## src/rtl/alu_pkg.sv

```systemverilog
// Shared definitions for the iterative ALU: opcodes, FSM encoding and
// opcode classification helper.
package alu_pkg;

    localparam int ALU_CTRL_W = 5;

    localparam logic [ALU_CTRL_W-1:0] ALU_ADD    = 5'd0;
    localparam logic [ALU_CTRL_W-1:0] ALU_SUB    = 5'd1;
    localparam logic [ALU_CTRL_W-1:0] ALU_SLL    = 5'd2;
    localparam logic [ALU_CTRL_W-1:0] ALU_SLT    = 5'd3;
    localparam logic [ALU_CTRL_W-1:0] ALU_SLTU   = 5'd4;
    localparam logic [ALU_CTRL_W-1:0] ALU_XOR    = 5'd5;
    localparam logic [ALU_CTRL_W-1:0] ALU_SRL    = 5'd6;
    localparam logic [ALU_CTRL_W-1:0] ALU_SRA    = 5'd7;
    localparam logic [ALU_CTRL_W-1:0] ALU_OR     = 5'd8;
    localparam logic [ALU_CTRL_W-1:0] ALU_AND    = 5'd9;
    localparam logic [ALU_CTRL_W-1:0] ALU_LUI    = 5'd10;
    localparam logic [ALU_CTRL_W-1:0] ALU_MUL    = 5'd11;
    localparam logic [ALU_CTRL_W-1:0] ALU_MULH   = 5'd12;
    localparam logic [ALU_CTRL_W-1:0] ALU_MULHSU = 5'd13;
    localparam logic [ALU_CTRL_W-1:0] ALU_MULHU  = 5'd14;
    localparam logic [ALU_CTRL_W-1:0] ALU_DIV    = 5'd15;
    localparam logic [ALU_CTRL_W-1:0] ALU_DIVU   = 5'd16;
    localparam logic [ALU_CTRL_W-1:0] ALU_REM    = 5'd17;
    localparam logic [ALU_CTRL_W-1:0] ALU_REMU   = 5'd18;

    typedef enum logic [1:0] {
        ST_IDLE = 2'd0,
        ST_BUSY = 2'd1,
        ST_DONE = 2'd2
    } alu_state_e;

    // True for the opcodes handled by the iterative multiply/divide unit.
    function automatic logic is_muldiv(input logic [ALU_CTRL_W-1:0] op);
        return (op >= ALU_MUL) && (op <= ALU_REMU);
    endfunction

endpackage

```

## src/rtl/alu_iter_if.sv

```systemverilog
// Request/response bus of the iterative ALU.
// Handshake: a request transfers on a rising clock edge where req_valid &&
// req_ready && !flush; a response transfers on an edge where resp_valid &&
// resp_ready. alu_out is stable while resp_valid && !resp_ready.
interface alu_if #(parameter int XLEN = 32);
    import alu_pkg::*;

    logic                  flush;
    logic                  req_valid;
    logic                  req_ready;
    logic [ALU_CTRL_W-1:0] alu_ctrl;
    logic [XLEN-1:0]       data_x;
    logic [XLEN-1:0]       data_y;
    logic                  resp_valid;
    logic                  resp_ready;
    logic [XLEN-1:0]       alu_out;

    modport master (
        output flush, req_valid, alu_ctrl, data_x, data_y, resp_ready,
        input  req_ready, resp_valid, alu_out
    );

    modport slave (
        input  flush, req_valid, alu_ctrl, data_x, data_y, resp_ready,
        output req_ready, resp_valid, alu_out
    );

endinterface

```

## src/rtl/alu_iter_muldiv.sv

```systemverilog
// Iterative radix-2 multiply/divide datapath. Operates on magnitudes and
// applies the sign correction on the final step. done_o marks the cycle in
// which result_o is valid (last iteration, combinational).
module muldiv_iter
    import alu_pkg::*;
#(
    parameter int XLEN = 32
) (
    input  logic                  clk,
    input  logic                  rst,
    input  logic                  flush_i,
    input  logic                  start_i,
    input  logic [ALU_CTRL_W-1:0] op_i,
    input  logic [XLEN-1:0]       x_i,
    input  logic [XLEN-1:0]       y_i,
    output logic                  done_o,
    output logic [XLEN-1:0]       result_o
);

    localparam int CNT_W = $clog2(XLEN);

    logic                  busy_q;
    logic [CNT_W-1:0]      cnt_q;
    logic [ALU_CTRL_W-1:0] op_q;
    logic                  neg_q;
    logic                  divzero_q;
    logic [XLEN-1:0]       x_raw_q;
    // Multiplicand (mul) or divisor (div) magnitude.
    logic [XLEN-1:0]       opa_q;
    // Mul: {partial product high, remaining multiplier}. Div: {remainder, quotient}.
    logic [2*XLEN-1:0]     acc_q;
    logic [2*XLEN-1:0]     acc_d;

    logic                  x_signed;
    logic                  y_signed;
    logic                  x_neg;
    logic                  y_neg;
    logic [XLEN-1:0]       x_mag;
    logic [XLEN-1:0]       y_mag;
    logic                  op_is_mul;
    logic [XLEN:0]         mul_sum;
    logic [XLEN:0]         div_shift;
    logic [XLEN:0]         div_diff;
    logic [2*XLEN-1:0]     prod_fix;
    logic [XLEN-1:0]       quo_fix;
    logic [XLEN-1:0]       rem_fix;

    // Operand sign handling at start.
    always_comb begin
        x_signed = (op_i == ALU_MULH) || (op_i == ALU_MULHSU) ||
                   (op_i == ALU_DIV)  || (op_i == ALU_REM);
        y_signed = (op_i == ALU_MULH) || (op_i == ALU_DIV) || (op_i == ALU_REM);
        x_neg    = x_signed && x_i[XLEN-1];
        y_neg    = y_signed && y_i[XLEN-1];
        x_mag    = x_neg ? (~x_i + 1'b1) : x_i;
        y_mag    = y_neg ? (~y_i + 1'b1) : y_i;
    end

    // One radix-2 step: shift-add for mul, restoring subtract for div.
    always_comb begin
        op_is_mul = (op_q <= ALU_MULHU);
        mul_sum   = {1'b0, acc_q[2*XLEN-1:XLEN]} + {1'b0, (acc_q[0] ? opa_q : {XLEN{1'b0}})};
        div_shift = acc_q[2*XLEN-1:XLEN-1];
        div_diff  = div_shift - {1'b0, opa_q};
        if (op_is_mul) begin
            acc_d = {mul_sum, acc_q[XLEN-1:1]};
        end else if (div_diff[XLEN]) begin
            acc_d = {div_shift[XLEN-1:0], acc_q[XLEN-2:0], 1'b0};
        end else begin
            acc_d = {div_diff[XLEN-1:0], acc_q[XLEN-2:0], 1'b1};
        end
    end

    // Sign fix-up and special cases applied to the final step's value.
    always_comb begin
        prod_fix = neg_q ? (~acc_d + 1'b1) : acc_d;
        quo_fix  = neg_q ? (~acc_d[XLEN-1:0] + 1'b1) : acc_d[XLEN-1:0];
        rem_fix  = neg_q ? (~acc_d[2*XLEN-1:XLEN] + 1'b1) : acc_d[2*XLEN-1:XLEN];
        result_o = '0;
        case (op_q)
            ALU_MUL:                         result_o = prod_fix[XLEN-1:0];
            ALU_MULH, ALU_MULHSU, ALU_MULHU: result_o = prod_fix[2*XLEN-1:XLEN];
            ALU_DIV, ALU_DIVU:               result_o = divzero_q ? {XLEN{1'b1}} : quo_fix;
            ALU_REM, ALU_REMU:               result_o = divzero_q ? x_raw_q : rem_fix;
            default:                         result_o = '0;
        endcase
    end

    assign done_o = busy_q && (cnt_q == '0);

    // Operand latch on start, then XLEN iterations counted down to zero.
    always_ff @(posedge clk) begin
        if (rst || flush_i) begin
            busy_q <= 1'b0;
            cnt_q  <= '0;
        end else if (start_i) begin
            busy_q    <= 1'b1;
            cnt_q     <= CNT_W'(XLEN - 1);
            op_q      <= op_i;
            x_raw_q   <= x_i;
            divzero_q <= (y_i == '0);
            if (op_i <= ALU_MULHU) begin
                opa_q <= x_mag;
                acc_q <= {{XLEN{1'b0}}, y_mag};
                neg_q <= x_neg ^ y_neg;
            end else begin
                opa_q <= y_mag;
                acc_q <= {{XLEN{1'b0}}, x_mag};
                neg_q <= (op_i == ALU_REM) ? x_neg : (x_neg ^ y_neg);
            end
        end else if (busy_q) begin
            acc_q <= acc_d;
            if (cnt_q == '0) begin
                busy_q <= 1'b0;
            end else begin
                cnt_q <= cnt_q - 1'b1;
            end
        end
    end

endmodule

```

## src/rtl/alu_iter.sv

```systemverilog
// EX-stage ALU: single-cycle base RV32I ops and iterative RV32M mul/div
// behind a valid/ready request/response handshake.
module alu_iter
    import alu_pkg::*;
#(
    parameter int XLEN = 32
) (
    input  logic       clk,
    input  logic       rst,
    alu_if.slave       bus,
    output alu_state_e state_o
);

    localparam int SHAMT_W = $clog2(XLEN);

    alu_state_e         state_q;
    logic               resp_valid_q;
    logic [XLEN-1:0]    alu_out_q;
    logic [XLEN-1:0]    base_res;
    logic [SHAMT_W-1:0] shamt;
    logic               accept;
    logic               md_start;
    logic               md_done;
    logic [XLEN-1:0]    md_result;

    assign bus.req_ready  = (state_q == ST_IDLE) || ((state_q == ST_DONE) && bus.resp_ready);
    assign accept         = bus.req_valid && bus.req_ready && !bus.flush;
    assign md_start       = accept && is_muldiv(bus.alu_ctrl);
    assign shamt          = bus.data_y[SHAMT_W-1:0];
    assign bus.resp_valid = resp_valid_q;
    assign bus.alu_out    = alu_out_q;
    assign state_o        = state_q;

    // Combinational base ALU; mul/div and undefined opcodes give 0 here.
    always_comb begin
        base_res = '0;
        case (bus.alu_ctrl)
            ALU_ADD:  base_res = bus.data_x + bus.data_y;
            ALU_SUB:  base_res = bus.data_x - bus.data_y;
            ALU_SLL:  base_res = bus.data_x << shamt;
            ALU_SLT:  base_res = {{(XLEN-1){1'b0}}, ($signed(bus.data_x) < $signed(bus.data_y))};
            ALU_SLTU: base_res = {{(XLEN-1){1'b0}}, (bus.data_x < bus.data_y)};
            ALU_XOR:  base_res = bus.data_x ^ bus.data_y;
            ALU_SRL:  base_res = bus.data_x >> shamt;
            ALU_SRA:  base_res = $signed(bus.data_x) >>> shamt;
            ALU_OR:   base_res = bus.data_x | bus.data_y;
            ALU_AND:  base_res = bus.data_x & bus.data_y;
            ALU_LUI:  base_res = bus.data_y;
            default:  base_res = '0;
        endcase
    end

    muldiv_iter #(.XLEN(XLEN)) u_muldiv (
        .clk      (clk),
        .rst      (rst),
        .flush_i  (bus.flush),
        .start_i  (md_start),
        .op_i     (bus.alu_ctrl),
        .x_i      (bus.data_x),
        .y_i      (bus.data_y),
        .done_o   (md_done),
        .result_o (md_result)
    );

    // Control FSM with registered response; flush beats resp_ready and accept.
    always_ff @(posedge clk) begin
        if (rst) begin
            state_q      <= ST_IDLE;
            resp_valid_q <= 1'b0;
            alu_out_q    <= '0;
        end else if (bus.flush) begin
            state_q      <= ST_IDLE;
            resp_valid_q <= 1'b0;
        end else begin
            case (state_q)
                ST_IDLE, ST_DONE: begin
                    if (accept) begin
                        if (is_muldiv(bus.alu_ctrl)) begin
                            state_q      <= ST_BUSY;
                            resp_valid_q <= 1'b0;
                        end else begin
                            state_q      <= ST_DONE;
                            resp_valid_q <= 1'b1;
                            alu_out_q    <= base_res;
                        end
                    end else if ((state_q == ST_IDLE) || bus.resp_ready) begin
                        state_q      <= ST_IDLE;
                        resp_valid_q <= 1'b0;
                    end
                end
                ST_BUSY: begin
                    if (md_done) begin
                        state_q      <= ST_DONE;
                        resp_valid_q <= 1'b1;
                        alu_out_q    <= md_result;
                    end
                end
                default: begin
                    state_q      <= ST_IDLE;
                    resp_valid_q <= 1'b0;
                end
            endcase
        end
    end

endmodule

```

## src/flat_wrapper.sv

```systemverilog
// flat-port wrapper written by rule: the top's interface ports become plain ports
module alu_iter_flat import alu_pkg::*;
#(
    parameter int XLEN = 32
)
  (clk, rst, state_o, bus_flush, bus_req_valid, bus_alu_ctrl, bus_data_x, bus_data_y, bus_resp_ready, bus_req_ready, bus_resp_valid, bus_alu_out);
  alu_if #(.XLEN(XLEN)) bus_i ();
  input  logic clk;
  input  logic rst;
  output alu_state_e state_o;
  input wire logic [$bits(bus_i.flush)-1:0] bus_flush;
  input wire logic [$bits(bus_i.req_valid)-1:0] bus_req_valid;
  input wire logic [$bits(bus_i.alu_ctrl)-1:0] bus_alu_ctrl;
  input wire logic [$bits(bus_i.data_x)-1:0] bus_data_x;
  input wire logic [$bits(bus_i.data_y)-1:0] bus_data_y;
  input wire logic [$bits(bus_i.resp_ready)-1:0] bus_resp_ready;
  output wire logic [$bits(bus_i.req_ready)-1:0] bus_req_ready;
  output wire logic [$bits(bus_i.resp_valid)-1:0] bus_resp_valid;
  output wire logic [$bits(bus_i.alu_out)-1:0] bus_alu_out;
  assign bus_i.flush = bus_flush;
  assign bus_i.req_valid = bus_req_valid;
  assign bus_i.alu_ctrl = bus_alu_ctrl;
  assign bus_i.data_x = bus_data_x;
  assign bus_i.data_y = bus_data_y;
  assign bus_i.resp_ready = bus_resp_ready;
  assign bus_req_ready = bus_i.req_ready;
  assign bus_resp_valid = bus_i.resp_valid;
  assign bus_alu_out = bus_i.alu_out;
  alu_iter #(.XLEN(XLEN)) u_core (.clk(clk), .rst(rst), .bus(bus_i), .state_o(state_o));
endmodule
```

## config.mk

```make
export PLATFORM = ihp-sg13g2
export DESIGN_NAME = alu_iter_flat
export DESIGN_NICKNAME = d
export VERILOG_FILES = /design/src/rtl/alu_pkg.sv /design/src/rtl/alu_iter_if.sv /design/src/rtl/alu_iter_muldiv.sv /design/src/rtl/alu_iter.sv /design/src/flat_wrapper.sv
export SDC_FILE = /design/constraint.sdc
export NUM_CORES = 1
export LEC_CHECK = 0
export BUFFER_PORTS_ARGS = -buffer_cell sg13g2_buf_1
export CAP_MARGIN = 20
export CORE_ASPECT_RATIO = 2
export CORE_MARGIN = 35
export CORE_UTILIZATION = 50
export CTS_CLUSTER_SIZE = 5
export DETAILED_ROUTE_END_ITERATION = 12
export PLACE_DENSITY = 0.69
export SLEW_MARGIN = 20
export SYNTH_ARGS = -nofsm -noshare
export SYNTH_HDL_FRONTEND = slang
export SYNTH_SLANG_ARGS = --single-unit
```

## constraint.sdc

```tcl
create_clock -name clk -period 3.5 [get_ports clk]
set_clock_uncertainty 0.05 [all_clocks]
set_input_delay 0.525 -clock clk [delete_from_list [all_inputs] [get_ports clk]]
set_output_delay 0.525 -clock clk [all_outputs]
set_load 0.02 [all_outputs]
```

# After elaboration in Yosys (flattened, before gate mapping)
# Cells that the tools add are included.
# word_totals
out_inout_bits,36
in_bits,74
ff_bits,176
wordCells,141
# classes
add_sub_neg,10
n_eq_ne,29
bitwise_logic,11
order_cmp,6
n_shift,3
muxes,38
reduce_logical,33
# ops
op,count
32-bit two-way mux,12
32-bit one-hot mux with 11 select lines,1
64-bit two-way mux,5
"32-bit by 1-bit adder with 32-bit output, second input constant",4
32-bit inverter,4
32-bit one-hot mux with 4 select lines,1
"64-bit by 1-bit adder with 64-bit output, second input constant",1
32-bit < comparator,2
64-bit inverter,1
32-bit one-hot mux with 2 select lines,1
"5-bit by 4-bit == test with 1-bit output, second input constant",11
32-bit by 32-bit adder with 33-bit output,1
33-bit by 32-bit subtractor with 33-bit output,1
32-bit adder,1
32-bit AND,1
32-bit logical NOT,1
32-bit OR,1
32-bit by 5-bit << shifter with 32-bit output,1
32-bit by 5-bit right shift with 32-bit output,1
32-bit by 5-bit >>> shifter with 32-bit output,1
32-bit subtractor,1
32-bit XOR,1
"5-bit by 3-bit == test with 1-bit output, second input constant",4
"5-bit == test, second input constant",4
other kinds (28),68

# Depth between registers and ports, before layout
# Gate-level depths: netlist (run 1).
# depth
depth_word,10
depth_mapped,27
depth_no_buf,18

# Modules after synthesis
# Synthesis (run 1) repeated with hierarchy kept, for this count alone.
# hier_totals
cells_unflattened,4433
hier_area_um2,50261.3
# by_module_without_submodules
mod,cells_each,area_per_inst_um2,n_inst,seq_area_each_um2
muldiv_iter,2752,32586.9,1,6907.4
alu_iter,1681,17674.4,1,1665.6

# Worst setup path after synthesis (run 1)
# No wires, ideal clock.
# synth_timing
kind,register -> register
startpoint,reg u_core.u_muldiv.opa_q[6]
endpoint,reg u_core.alu_out_q[18] (netlist: u_core.bus.alu_out[18])
setup_ns,0.126
required_time_ns,3.324
path_buffers,8
synth_period_minus_slack_ns,3.266
setup_slack_ns,0.234
stages_incl_launch_ff,27
t_arrival_ns,3.090
path_cell_list,dfrbpq_1 buf_16 buf_16 xor2_1 or4_1 or2_1 a21o_1 buf_4 a21oi_2 nor3_2 a221oi_1 xor2_1 buf_8 a21o_1 nand4_1 buf_1 or4_1 buf_2 or4_1 buf_2 o21ai_1 buf_2 nand3_1 xnor2_1 a221oi_1 or3_1 a21oi_1
# synth_via
elab_chain_len,10
elab_cells_between_ends,19
cone_classes,add/sub (5); mux (11); bitwise (3)
# synth_rtl
element,line,rtl
start: declaration,alu_iter_muldiv.sv:29,logic [XLEN-1:0] opa_q;
start signal: assignment,alu_iter_muldiv.sv:103,opa_q <= x_mag;
start signal: assignment,alu_iter_muldiv.sv:107,opa_q <= y_mag;
33-bit by 32-bit subtractor with 33-bit output or 32-bit two-way mux (tied branches),"alu_iter_muldiv.sv:64, alu_iter_muldiv.sv:62",
64-bit two-way mux or 32-bit by 32-bit adder with 33-bit output (tied branches),"alu_iter_muldiv.sv:67, alu_iter_muldiv.sv:62",
64-bit two-way mux (*),alu_iter_muldiv.sv:65,if (op_is_mul) begin
32-bit inverter (on tied branches),"alu_iter_muldiv.sv:78, alu_iter_muldiv.sv:77",
32-bit by 1-bit adder with 32-bit output (on tied branches),"alu_iter_muldiv.sv:78, alu_iter_muldiv.sv:77",
32-bit two-way mux (on tied branches),"alu_iter_muldiv.sv:78, alu_iter_muldiv.sv:77",
32-bit two-way mux (on tied branches),"alu_iter_muldiv.sv:84, alu_iter_muldiv.sv:83",
32-bit one-hot mux with 4 select lines (*),alu_iter_muldiv.sv:80,case (op_q)
32-bit two-way mux (*),alu_iter.sv:92,if (md_done) begin
32-bit one-hot mux with 2 select lines (*),alu_iter.sv:75,case (state_q)
end signal: assignment,alu_iter.sv:84,alu_out_q <= base_res;
end signal: assignment,alu_iter.sv:95,alu_out_q <= md_result;
end: declaration,alu_iter.sv:18,logic [XLEN-1:0] alu_out_q;
# Mark *: on every way between the ends. The rest lies on a longest branch, timed or not. The select of a mux whose other input is x is not followed.
# A chain may end at the register's enable or synchronous reset.

# Worst setup path in the final report (run 1)
# layout_timing
startpoint,reg u_core.u_muldiv.acc_q[43]
endpoint,reg u_core.alu_out_q[11] (netlist: u_core.bus.alu_out[11])
# layout_via
elab_chain_len,10
elab_cells_between_ends,18
cone_classes,add/sub (5); mux (10); bitwise (3)
# layout_rtl
element,line,rtl
start: declaration,alu_iter_muldiv.sv:31,logic [2*XLEN-1:0] acc_q;
start signal: assignment,alu_iter_muldiv.sv:104,"acc_q <= {{XLEN{1'b0}}, y_mag};"
start signal: assignment,alu_iter_muldiv.sv:108,"acc_q <= {{XLEN{1'b0}}, x_mag};"
33-bit by 32-bit subtractor with 33-bit output,alu_iter_muldiv.sv:64,"div_diff = div_shift - {1'b0, opa_q};"
64-bit two-way mux,alu_iter_muldiv.sv:67,end else if (div_diff[XLEN]) begin
64-bit two-way mux (*),alu_iter_muldiv.sv:65,
32-bit inverter (on tied branches),"alu_iter_muldiv.sv:78, alu_iter_muldiv.sv:77",
32-bit by 1-bit adder with 32-bit output (on tied branches),"alu_iter_muldiv.sv:78, alu_iter_muldiv.sv:77",
32-bit two-way mux (on tied branches),"alu_iter_muldiv.sv:78, alu_iter_muldiv.sv:77",
32-bit two-way mux (on tied branches),"alu_iter_muldiv.sv:84, alu_iter_muldiv.sv:83",
32-bit one-hot mux with 4 select lines (*),alu_iter_muldiv.sv:80,
32-bit two-way mux (*),alu_iter.sv:92,
32-bit one-hot mux with 2 select lines (*),alu_iter.sv:75,
# Marks and branches as above.

==> metrics.txt, run 1 <==
DPL Wire Length 140700 um; f_max 263.4 MHz; Final min period 3.796 ns; Avg Synthesized Cell Area 11.46 um^2; Hold Path Class reg2reg; Synth top area share 0.1787; Die X 289.0 um; Final #Nets 5073; CTS H-tree lvls 5; critical path arrival 3.92 ns; worst path required time 3.63 ns; Leak 2669 nW; Max-slew headroom 0.7370; ys flop type dfrbpq_1; CTS tree built; I/O Buffers 109; dpl ws -0.4267 ns; Worst Reg-to-Reg Cells 30; Initial DRT Pass Iterations 6; Die Ht 508.1 um; Root Buffer buf_16; Longest Clk Path Bufs 3; Crit. End Element flop; Ant. Diodes 0; leading area contributor after synthesis dfrbpq_1; cell family with most CP delay buffers and inverters; vias in the first global route 29.72k; # IOs 110; largest net degree at the start of global routing 17; critical path launch point type flop; Area Overhead vs Synth 17.00%; gr ovfl total 0; Core Rows 115; gp weighted congestion 0.6946; synth warn 1; Power Density 192.5 mW/mm^2; register area share after synthesis 0.1787; Crit Path Category reg2reg; Clk Latency, worst-skew pair 0.31 ns; RSZ-0062 raised after global routing true; actual slew at the worst max-slew pin 0.6594 ns; Worst path slowest cell and4_2; Post-Synthesis Cells 4188; crit-path max FO 8; crit share post-route 1.085; layout cell share with drive strength beyond 1 0.06165; Initial Util 0.5042; number of stages on the worst setup path 30; Slew Limit Fails 0; Vias 35.10k; Final ANT Viol Nets 0; vias per cell 7.003; count leader, synth o21ai_1; final setup vio count 32; Synth top cells by count o21ai_1 (540), nand2_1 (471), nor2_1 (430); Synth area leaders dfrbpq_1 (18%), o21ai_1 (10%), nand2_1 (7.1%); Max-cap violations 0; Final Hold Viols 0; failing checks fanout limit, setup timing; worst path buffer plus inverter count 12; max-fanout violation count 1; first-pass GRT wire length 230700 um; Worst-path clk slew 0.02 ns; worst vdd ir 0.006727 V; CTS Buf Count 49; Synth cell types 43; Post-Syn Area 0.04797 mm^2; slowest cell delay on critical path 0.24 ns; Die ar. 0.1468 mm^2; tightest hold margin 0.2351 ns; Setup WS post-layout -0.2963 ns; Post-Route WL 164000 um; TritonCTS Sinks 175; DRC violations left 0; # Taps 0; drt initial violations 4166; outcome finished with violations; DR WL/cell 32.72 um; Hold Crit Depth 2; gr usage total 0.1402; #FFs+latches synth 175; Core ar. 0.09515 mm^2; initial antenna violation count 0
[power by group]
| part | internal, W | switching, W |
|---|---|---|
| Sequential | 0.00317 | 0.000216 |
| Combinational | 0.00183 | 0.00272 |
| Clock | 0.00204 | 0.000819 |
| Total | 0.00705 | 0.00375 |
[final cells by class]
class | count | area (um^2)
fillers | 5693 | 39020
multi-input cells | 3299 | 33690
repair buffers | 1156 | 9462
flip-flops and latches | 175 | 8582
clock buffers | 49 | 2223
tie cells | 175 | 1270
inverters | 143 | 823.7
clock inverters | 15 | 81.65
[metal layers]
layer / GRT usage / routed length (um) / vias up / part of all wire
Metal4: 0.07680 / 40600 / 136 / 0.25
Metal5: 0 / 384 / - / 0.0023
Metal2: 0.3811 / 75240 / 15760 / 0.46
Metal1: - / - / 15990 / -
Metal3: 0.1376 / 47740 / 3212 / 0.29
[what timing repair did]
action / in CTS / in global routing
hold endpoints to repair: 0 / 0
endpoints found under the setup margin: 32 / 32
pin swaps: 63 / 81
gates resized for setup: 58 / 43
setup buffers: 35 / 25
hold buffers: 0 / 0
[tightest hold or removal path, stage by stage (launching register included)]
cell	delay, ns
dfrbpq_1	0.18
nand2_1	0.04
o21ai_1	0.04
[kinds of logic (layout without fill, tap and decap cells)]
kind of cell | Yosys count | count (layout) | share of synthesized area
AO/OA/AOI/OAI | 1177 | 1177 | 0.2486
XOR/XNOR | 293 | 293 | 0.08866
buffers and inverters | 713 | 1363 | 0.1234
flip-flops | 175 | 175 | 0.1787
multiplexers | 164 | 164 | 0.06328
other | 1 | 175 | 0.0001513
AND/OR/NAND/NOR | 1665 | 1665 | 0.2972
[layout by cell type (no fill, tap or decap), drive strengths merged]
master,netlist,final
a22oi,142,142
nand4,41,41
and4,15,15
buf,570,1205
a21o,64,64
and2,92,92
nor3,129,129
or4,26,26
or2,45,45
dfrbpq,175,175
inv,143,158
nor4,54,54
mux4,3,3
nor2,431,431
nand2,474,474
and3,32,32
a21oi,297,297
a221oi,134,134
nor2b,87,87
mux2,161,161
or3,18,18
xnor2,203,203
o21ai,540,540
xor2,90,90
nand3,109,109
nand3b,15,15
tiehi,1,175
nand2b,97,97
[registers in the layout, indices dropped and copies added, names as in the netlist]
signal,flops
u_core.u_muldiv.x_raw_q,32
u_core.u_muldiv.neg_q,1
u_core.bus.resp_valid,1
u_core.u_muldiv.opa_q,32
u_core.u_muldiv.acc_q,64
u_core.state_o,1
u_core.u_muldiv.cnt_q,5
u_core.u_muldiv.divzero_q,1
u_core.u_muldiv.op_q,5
u_core.u_muldiv.busy_q,1
u_core.bus.alu_out,32
[per-stage QoR]
stage	std cells	total power [W]	instance area [um^2]	util	setup TNS, ns
4_1_cts	4990	0.01058	55750	0.5859	-0.9223
3_3_place_gp	4894	0.007544	52810	0.5551	-6.342
5_1_grt	5012	0.01124	56130	0.5900	-11.69
2_1_floorplan	4362	0.006274	49240	-	0
3_5_place_dp	4894	0.007589	52810	0.5551	-7.091
6_report	5012	0.01080	56130	0.5900	-5.843
[path summary, 6_finish.rpt]
check	startpoint	to	slack, ns
setup / recovery	u_core.u_muldiv.acc_q[43]	u_core.bus.alu_out[11]	-0.30
hold / removal	u_core.u_muldiv.x_raw_q[29]	u_core.u_muldiv.x_raw_q[29]	0.24
setup reg to reg	u_core.u_muldiv.acc_q[43]	u_core.bus.alu_out[11]	-0.30
hold reg to reg	u_core.u_muldiv.x_raw_q[29]	u_core.u_muldiv.x_raw_q[29]	0.24
Power figures use the tool's default switching activity.
==> run 2, diff against run 1 <==
--- a/config.mk
+++ b/config.mk
@@ -8,11 +8,11 @@
 export BUFFER_PORTS_ARGS = -buffer_cell sg13g2_buf_1
 export CAP_MARGIN = 20
 export CORE_ASPECT_RATIO = 2
-export CORE_MARGIN = 35
-export CORE_UTILIZATION = 50
+export CORE_MARGIN = 24
+export CORE_UTILIZATION = 59
 export CTS_CLUSTER_SIZE = 5
 export DETAILED_ROUTE_END_ITERATION = 12
-export PLACE_DENSITY = 0.69
+export PLACE_DENSITY = 0.8
 export SLEW_MARGIN = 20
 export SYNTH_ARGS = -nofsm -noshare
 export SYNTH_HDL_FRONTEND = slang
==> run 2 against run 1 <==
  * Utilization is 9.1 points higher
  * Final cell count is 2.5% lower
  * Combinational power is 3% lower
  * Via count is 1.6% higher
  * Global-route usage is 4.0 points higher
  * Critical path type unchanged
  * Wire length is 2.4% lower
  * Count of clock-buffer cells in the layout stayed put
  * Largest cell class unchanged
  * Design area is 1.9% lower
  * Register-to-register slack better by 0.08 ns
  * Non-clock buffer count is 123 lower
  * Clock power is 2% higher
  * The run still ends with fanout limit, setup timing unresolved
  * Sequential power hardly changed
==> metrics.txt, run 2 (synthesis gave the netlist of run 1 again) <==
crit-path max FO 6; crit share post-route 1.062; number of flip-flops in the largest register 64; worst vdd ir 0.009292 V; layout cell share with drive strength beyond 1 0.06177; critical path arrival 3.84 ns; CTS tree built; footprint of the multi-input gates 0.03369 mm^2; Leak 1897 nW; commonest non-fill, non-tap cell in the layout buf_1; Longest Clk Path Bufs 3; Placement Cell Area 0.05186 mm^2; Slew Limit Fails 0; Power Density 194.9 mW/mm^2; # IOs 110; # Taps 0; Vias 35.64k; Final min period 3.717 ns; Initial DRT Pass Iterations 6; DR WL/cell 32.73 um; Die ar. 0.1127 mm^2; DPL Wire Length 132500 um; Hold Path Class reg2reg; Root Buffer buf_16; Crit Path Category reg2reg; actual slew at the worst max-slew pin 0.7432 ns; failing checks fanout limit, setup timing; Final Hold Viols 0; worst path required time 3.63 ns; gr ovfl total 0; TritonCTS Sinks 175; FF+latch area 0.008597 mm^2; Max-slew headroom 0.7036; Setup WS post-layout -0.2173 ns; Ant. Diodes 0; Area Overhead vs Synth 14.72%; Die X 249.6 um; fin area 0.05504 mm^2; largest net degree at the start of global routing 17; gr usage total 0.1800; initial antenna violation count 0; Final ANT Viol Nets 0; filler instances 4257; Final #Nets 4950; Top reg by flops u_core.u_muldiv.acc_q; vias per cell 7.291; f_max 269.0 MHz; Core Rows 106; max-fanout violation count 1; tightest hold margin 0.2355 ns; outcome finished with violations; final setup vio count 23; critical path launch point type flop; Crit. End Element flop; DRC violations left 0; Worst-path clk slew 0.02 ns; drt initial violations 5344; Max-cap violations 0; CTS H-tree lvls 5; first-pass GRT wire length 227100 um; most frequent cells in the layout buf_1 (875), o21ai_1 (540), nand2_1 (465), nor2_1 (427), a21oi_1 (283); r2r setup slk -0.22 ns; gp weighted congestion 0.7960; Core ar. 0.08078 mm^2; Die Ht 451.3 um; Initial Util 0.5939; RSZ-0062 raised after global routing true; I/O Buffers 109; CTS Buf Count 49; vias in the first global route 29.95k; Post-Route WL 160000 um; Clk Latency, worst-skew pair 0.31 ns
## run 2: cell count changes in the layout (fill, tap and decap cells not counted), moves of 3 or more
cell and change:
dfrbpq_1 -8, buf_1 -107, nor2_2 -3, nand2_2 -3
dfrbpq_2 +8, buf_4 -3, nor2_1 +3, buf_2 -4
buf_8 -7, nand2_1 +3
## run 2: final cells by class
cell class | count | area share
inverter | 143 | 0.01497
sequential | 175 | 0.1562
clock inverter | 15 | 0.001483
tie | 175 | 0.02308
clock buffer | 49 | 0.04038
timing repair buffer | 1033 | 0.1517
multi-input combinational | 3299 | 0.6122
## run 2: repair_timing
item | CTS | global route
gates resized for setup | 46 | 57
setup buffers | 20 | 28
endpoints found under the setup margin | 28 | 32
endpoints found under the hold margin | 0 | 0
hold buffers | 0 | 0
pin swaps | 61 | 96
## run 2: power by group
group	internal (W)	total, W	switching (W)
Combinational	0.00175	0.00441	0.00266
Sequential	0.00318	0.00340	0.000227
Clock	0.00204	0.00291	0.000864
Total	0.00697	0.0107	0.00375
## run 2: critical path, stage by stage (launching register included)
cell,delay [ns]
dfrbpq_2,0.20
nor2b_2,0.12
a221oi_1,0.11
o21ai_1,0.14
buf_2,0.13
nand4_1,0.15
a21oi_2,0.12
nor3_2,0.07
a221oi_1,0.23
xor2_1,0.19
buf_8,0.13
buf_8,0.08
and4_1,0.16
nor4_1,0.05
buf_2,0.09
or4_1,0.29
nor4_2,0.19
buf_2,0.14
nand4_1,0.12
buf_4,0.12
o21ai_1,0.11
xnor2_1,0.09
a221oi_1,0.21
buf_2,0.14
nand2b_1,0.07
o21ai_1,0.09
## run 2: path summary, 6_finish.rpt
kind / from / to / cells past startpoint
min reg2reg: u_core.u_muldiv.x_raw_q[17] / u_core.u_muldiv.x_raw_q[17] / 2
max reg2reg: u_core.u_muldiv.acc_q[43] / u_core.bus.alu_out[31] / 25
min: u_core.u_muldiv.x_raw_q[17] / u_core.u_muldiv.x_raw_q[17] / 2
max: u_core.u_muldiv.acc_q[43] / u_core.bus.alu_out[31] / 25
## run 2: layer usage
| layer | vias up | track usage | wire, um |
|---|---|---|---|
| Metal3 | 3826 | 0.1758 | 46460 |
| Metal4 | 211 | 0.1086 | 44280 |
| Metal5 | - | 0 | 603 |
| Metal2 | 15860 | 0.4787 | 68680 |
| Metal1 | 15740 | - | - |
## run 2: stage by stage
step	worst slack (ns)	utilization	setup TNS (ns)	power [W]	cells
after floorplan	0.2342	-	0	0.006274	4362
after global placement	-0.1508	0.6420	-1.518	0.007286	4782
after detailed placement	-0.2567	0.6420	-2.778	0.007377	4783
after CTS	-0.07624	0.6750	-0.1827	0.01037	4865
after global routing	-0.4058	0.6814	-6.906	0.01111	4889
final	-0.2173	0.6814	-2.619	0.01072	4889
==> run 3, diff against run 2 <==
--- a/config.mk
+++ b/config.mk
@@ -5,14 +5,16 @@
 export SDC_FILE = /design/constraint.sdc
 export NUM_CORES = 1
 export LEC_CHECK = 0
-export BUFFER_PORTS_ARGS = -buffer_cell sg13g2_buf_1
+export ABC_CLOCK_PERIOD_IN_PS = 3500
 export CAP_MARGIN = 20
 export CORE_ASPECT_RATIO = 2
 export CORE_MARGIN = 24
-export CORE_UTILIZATION = 59
+export CORE_UTILIZATION = 61
 export CTS_CLUSTER_SIZE = 5
 export DETAILED_ROUTE_END_ITERATION = 12
+export DONT_BUFFER_PORTS = 1
 export PLACE_DENSITY = 0.8
+export RECOVER_POWER = 50
 export SLEW_MARGIN = 20
 export SYNTH_ARGS = -nofsm -noshare
 export SYNTH_HDL_FRONTEND = slang
==> run 3 against run 2 <==
  * Non-clock buffer count is 362 lower
  * The run still ends with fanout limit, setup timing unresolved
  * Global-route usage decreased by 0.27 points
  * Sequential share of layout area up 0.84 points
  * Largest power group unchanged
  * Hold slack worse by 0.0055 ns
  * Critical path type unchanged
  * Flip-flop and latch count did not move
==> metrics.txt, run 3 (synthesis gave the netlist of run 1 again) <==
Power Density 200.3 mW/mm^2; Final Hold Viols 0; Slew Limit Fails 0; # Taps 0; initial antenna violation count 0; Ant. Diodes 0; slowest cell delay on critical path 0.26 ns; Core Rows 104; cells along the critical path nor2b_2 > o21ai_1 > nand4_1 > a221oi_1 > nand4_1 > a221oi_1 > buf_1 > xnor2_1 > buf_8 > buf_8 > or4_1 > nand4_1 > a21o_1 > buf_1 > nor4_2 > buf_2 > nand4_1 > buf_4 > o21ai_1 > xnor2_1 > a221oi_1 > nand2b_1 > o21ai_1; outcome finished with violations; CTS tree built; gp weighted congestion 0.8179; Worst-path clk slew 0.02 ns; vias in the first global route 28.61k; DPL Wire Length 126500 um; first-pass GRT wire length 218000 um; f_max 270.4 MHz; filler instances 4106; max-fanout violation count 1; Die X 246.3 um; RSZ-0062 raised after global routing true; number of flip-flops in the largest register 64; Die Ht 444.6 um; TritonCTS Sinks 175; Top reg by flops u_core.u_muldiv.acc_q; Setup WS post-layout -0.1988 ns; worst vdd ir 0.008565 V; # IOs 110; Placement Cell Area 0.04897 mm^2; CTS H-tree lvls 5; Worst path slowest cell nand4_1; dpl ws -0.1914 ns; Longest Clk Path Bufs 3; Leak 1884 nW; Final ANT Viol Nets 0; drt initial violations 4494; Initial DRT Pass Iterations 8; Clk Latency, worst-skew pair 0.31 ns; startpoint of the worst hold path rst; Crit. End Element flop; Die ar. 0.1095 mm^2; Max-slew headroom 0.7282; failing checks fanout limit, setup timing; Vias 33.75k; Hold Path Class in2reg; cts hold-fix bufs 0; reg2reg start u_core.u_muldiv.opa_q[20]; gr usage total 0.1773; Max-cap violations 0; most frequent cells in the layout buf_1 (558), o21ai_1 (540), nand2_1 (460), nor2_1 (426), a21oi_1 (283); actual slew at the worst max-slew pin 0.6815 ns; Crit path top cell by count nand4_1; final setup vio count 18; Critical Path Start u_core.u_muldiv.opa_q[20]; Final min period 3.699 ns; critical path arrival 3.83 ns; Area Overhead vs Synth 8.797%; fin area 0.05219 mm^2; largest net degree at the start of global routing 71; crit share post-route 1.057; Post-Route WL 154100 um; FF+latch area 0.008593 mm^2; Core ar. 0.07793 mm^2; crit-path max FO 7; DR WL/cell 34.03 um; CTS Buf Count 49; footprint of the multi-input gates 0.03371 mm^2; Final #Nets 4588; Crit Path Category reg2reg; commonest non-fill, non-tap cell in the layout buf_1; vias per cell 7.455; Initial Util 0.6156; DRC violations left 0; I/O Buffers 0; gr ovfl total 0; Root Buffer buf_16; critical path launch point type flop; layout cell share with drive strength beyond 1 0.05743; worst path required time 3.63 ns
run 3: per-stage QoR:
step | utilization | total power (W) | hold WS [ns] | cells | TNS (ns)
detailed placement | 0.6283 | 0.007171 | 0.2312 | 4412 | -1.701
global route | 0.6697 | 0.01084 | 0.1742 | 4527 | -4.899
floorplan | - | 0.006274 | 0.2104 | 4362 | 0
finish | 0.6697 | 0.01046 | 0.2300 | 4527 | -1.406
global placement | 0.6283 | 0.007116 | 0.2261 | 4412 | -0.5015
CTS | 0.6613 | 0.01012 | 0.1869 | 4497 | -0.01266
run 3: layout make-up:
type,count,share of cell area
multi-input combinational,3299,0.6458
sequential,175,0.1646
timing repair buffer,671,0.1053
clock buffer,49,0.04258
tie,175,0.02433
clock inverter,15,0.001564
inverter,143,0.01578
run 3: where the power goes:
group | total (W) | internal (W) | switching (W)
clock network | 0.00287 | 0.00204 | 0.000829
logic | 0.00417 | 0.00166 | 0.00250
registers | 0.00342 | 0.00318 | 0.000240
total | 0.0105 | 0.00688 | 0.00357
run 3: worst max-delay path, delay by kind of cell (launching register included):
kind,cells,cell delay (ns)
AO/OA/AOI/OAI,7,1.17
XOR/XNOR,2,0.24
buffers and inverters,6,0.71
flip-flops,1,0.20
AND/OR/NAND/NOR,8,1.19
run 3: metal layers:
layer | routed length (um) | GRT usage | up-vias
Metal1 | - | - | 15000
Metal2 | 65580 | 0.4646 | 15120
Metal3 | 45860 | 0.1768 | 3445
Metal4 | 42090 | 0.1137 | 189
Metal5 | 538 | 0 | -
run 3: repair_timing:
action	4_1_cts	5_1_grt
pin swaps	22	102
setup buffers	22	34
resized for setup	17	82
setup endpoints to repair	23	31
run 3: path summary, 6_finish.rpt:
kind                            slack (ns)                          to  cells after the start
worst min-delay path                  0.23       u_core.bus.alu_out[7]                      1
worst max register to register       -0.20      u_core.bus.alu_out[31]                     23
worst max-delay path                 -0.20      u_core.bus.alu_out[31]                     23
worst min register to register        0.24  u_core.u_muldiv.x_raw_q[9]                      2
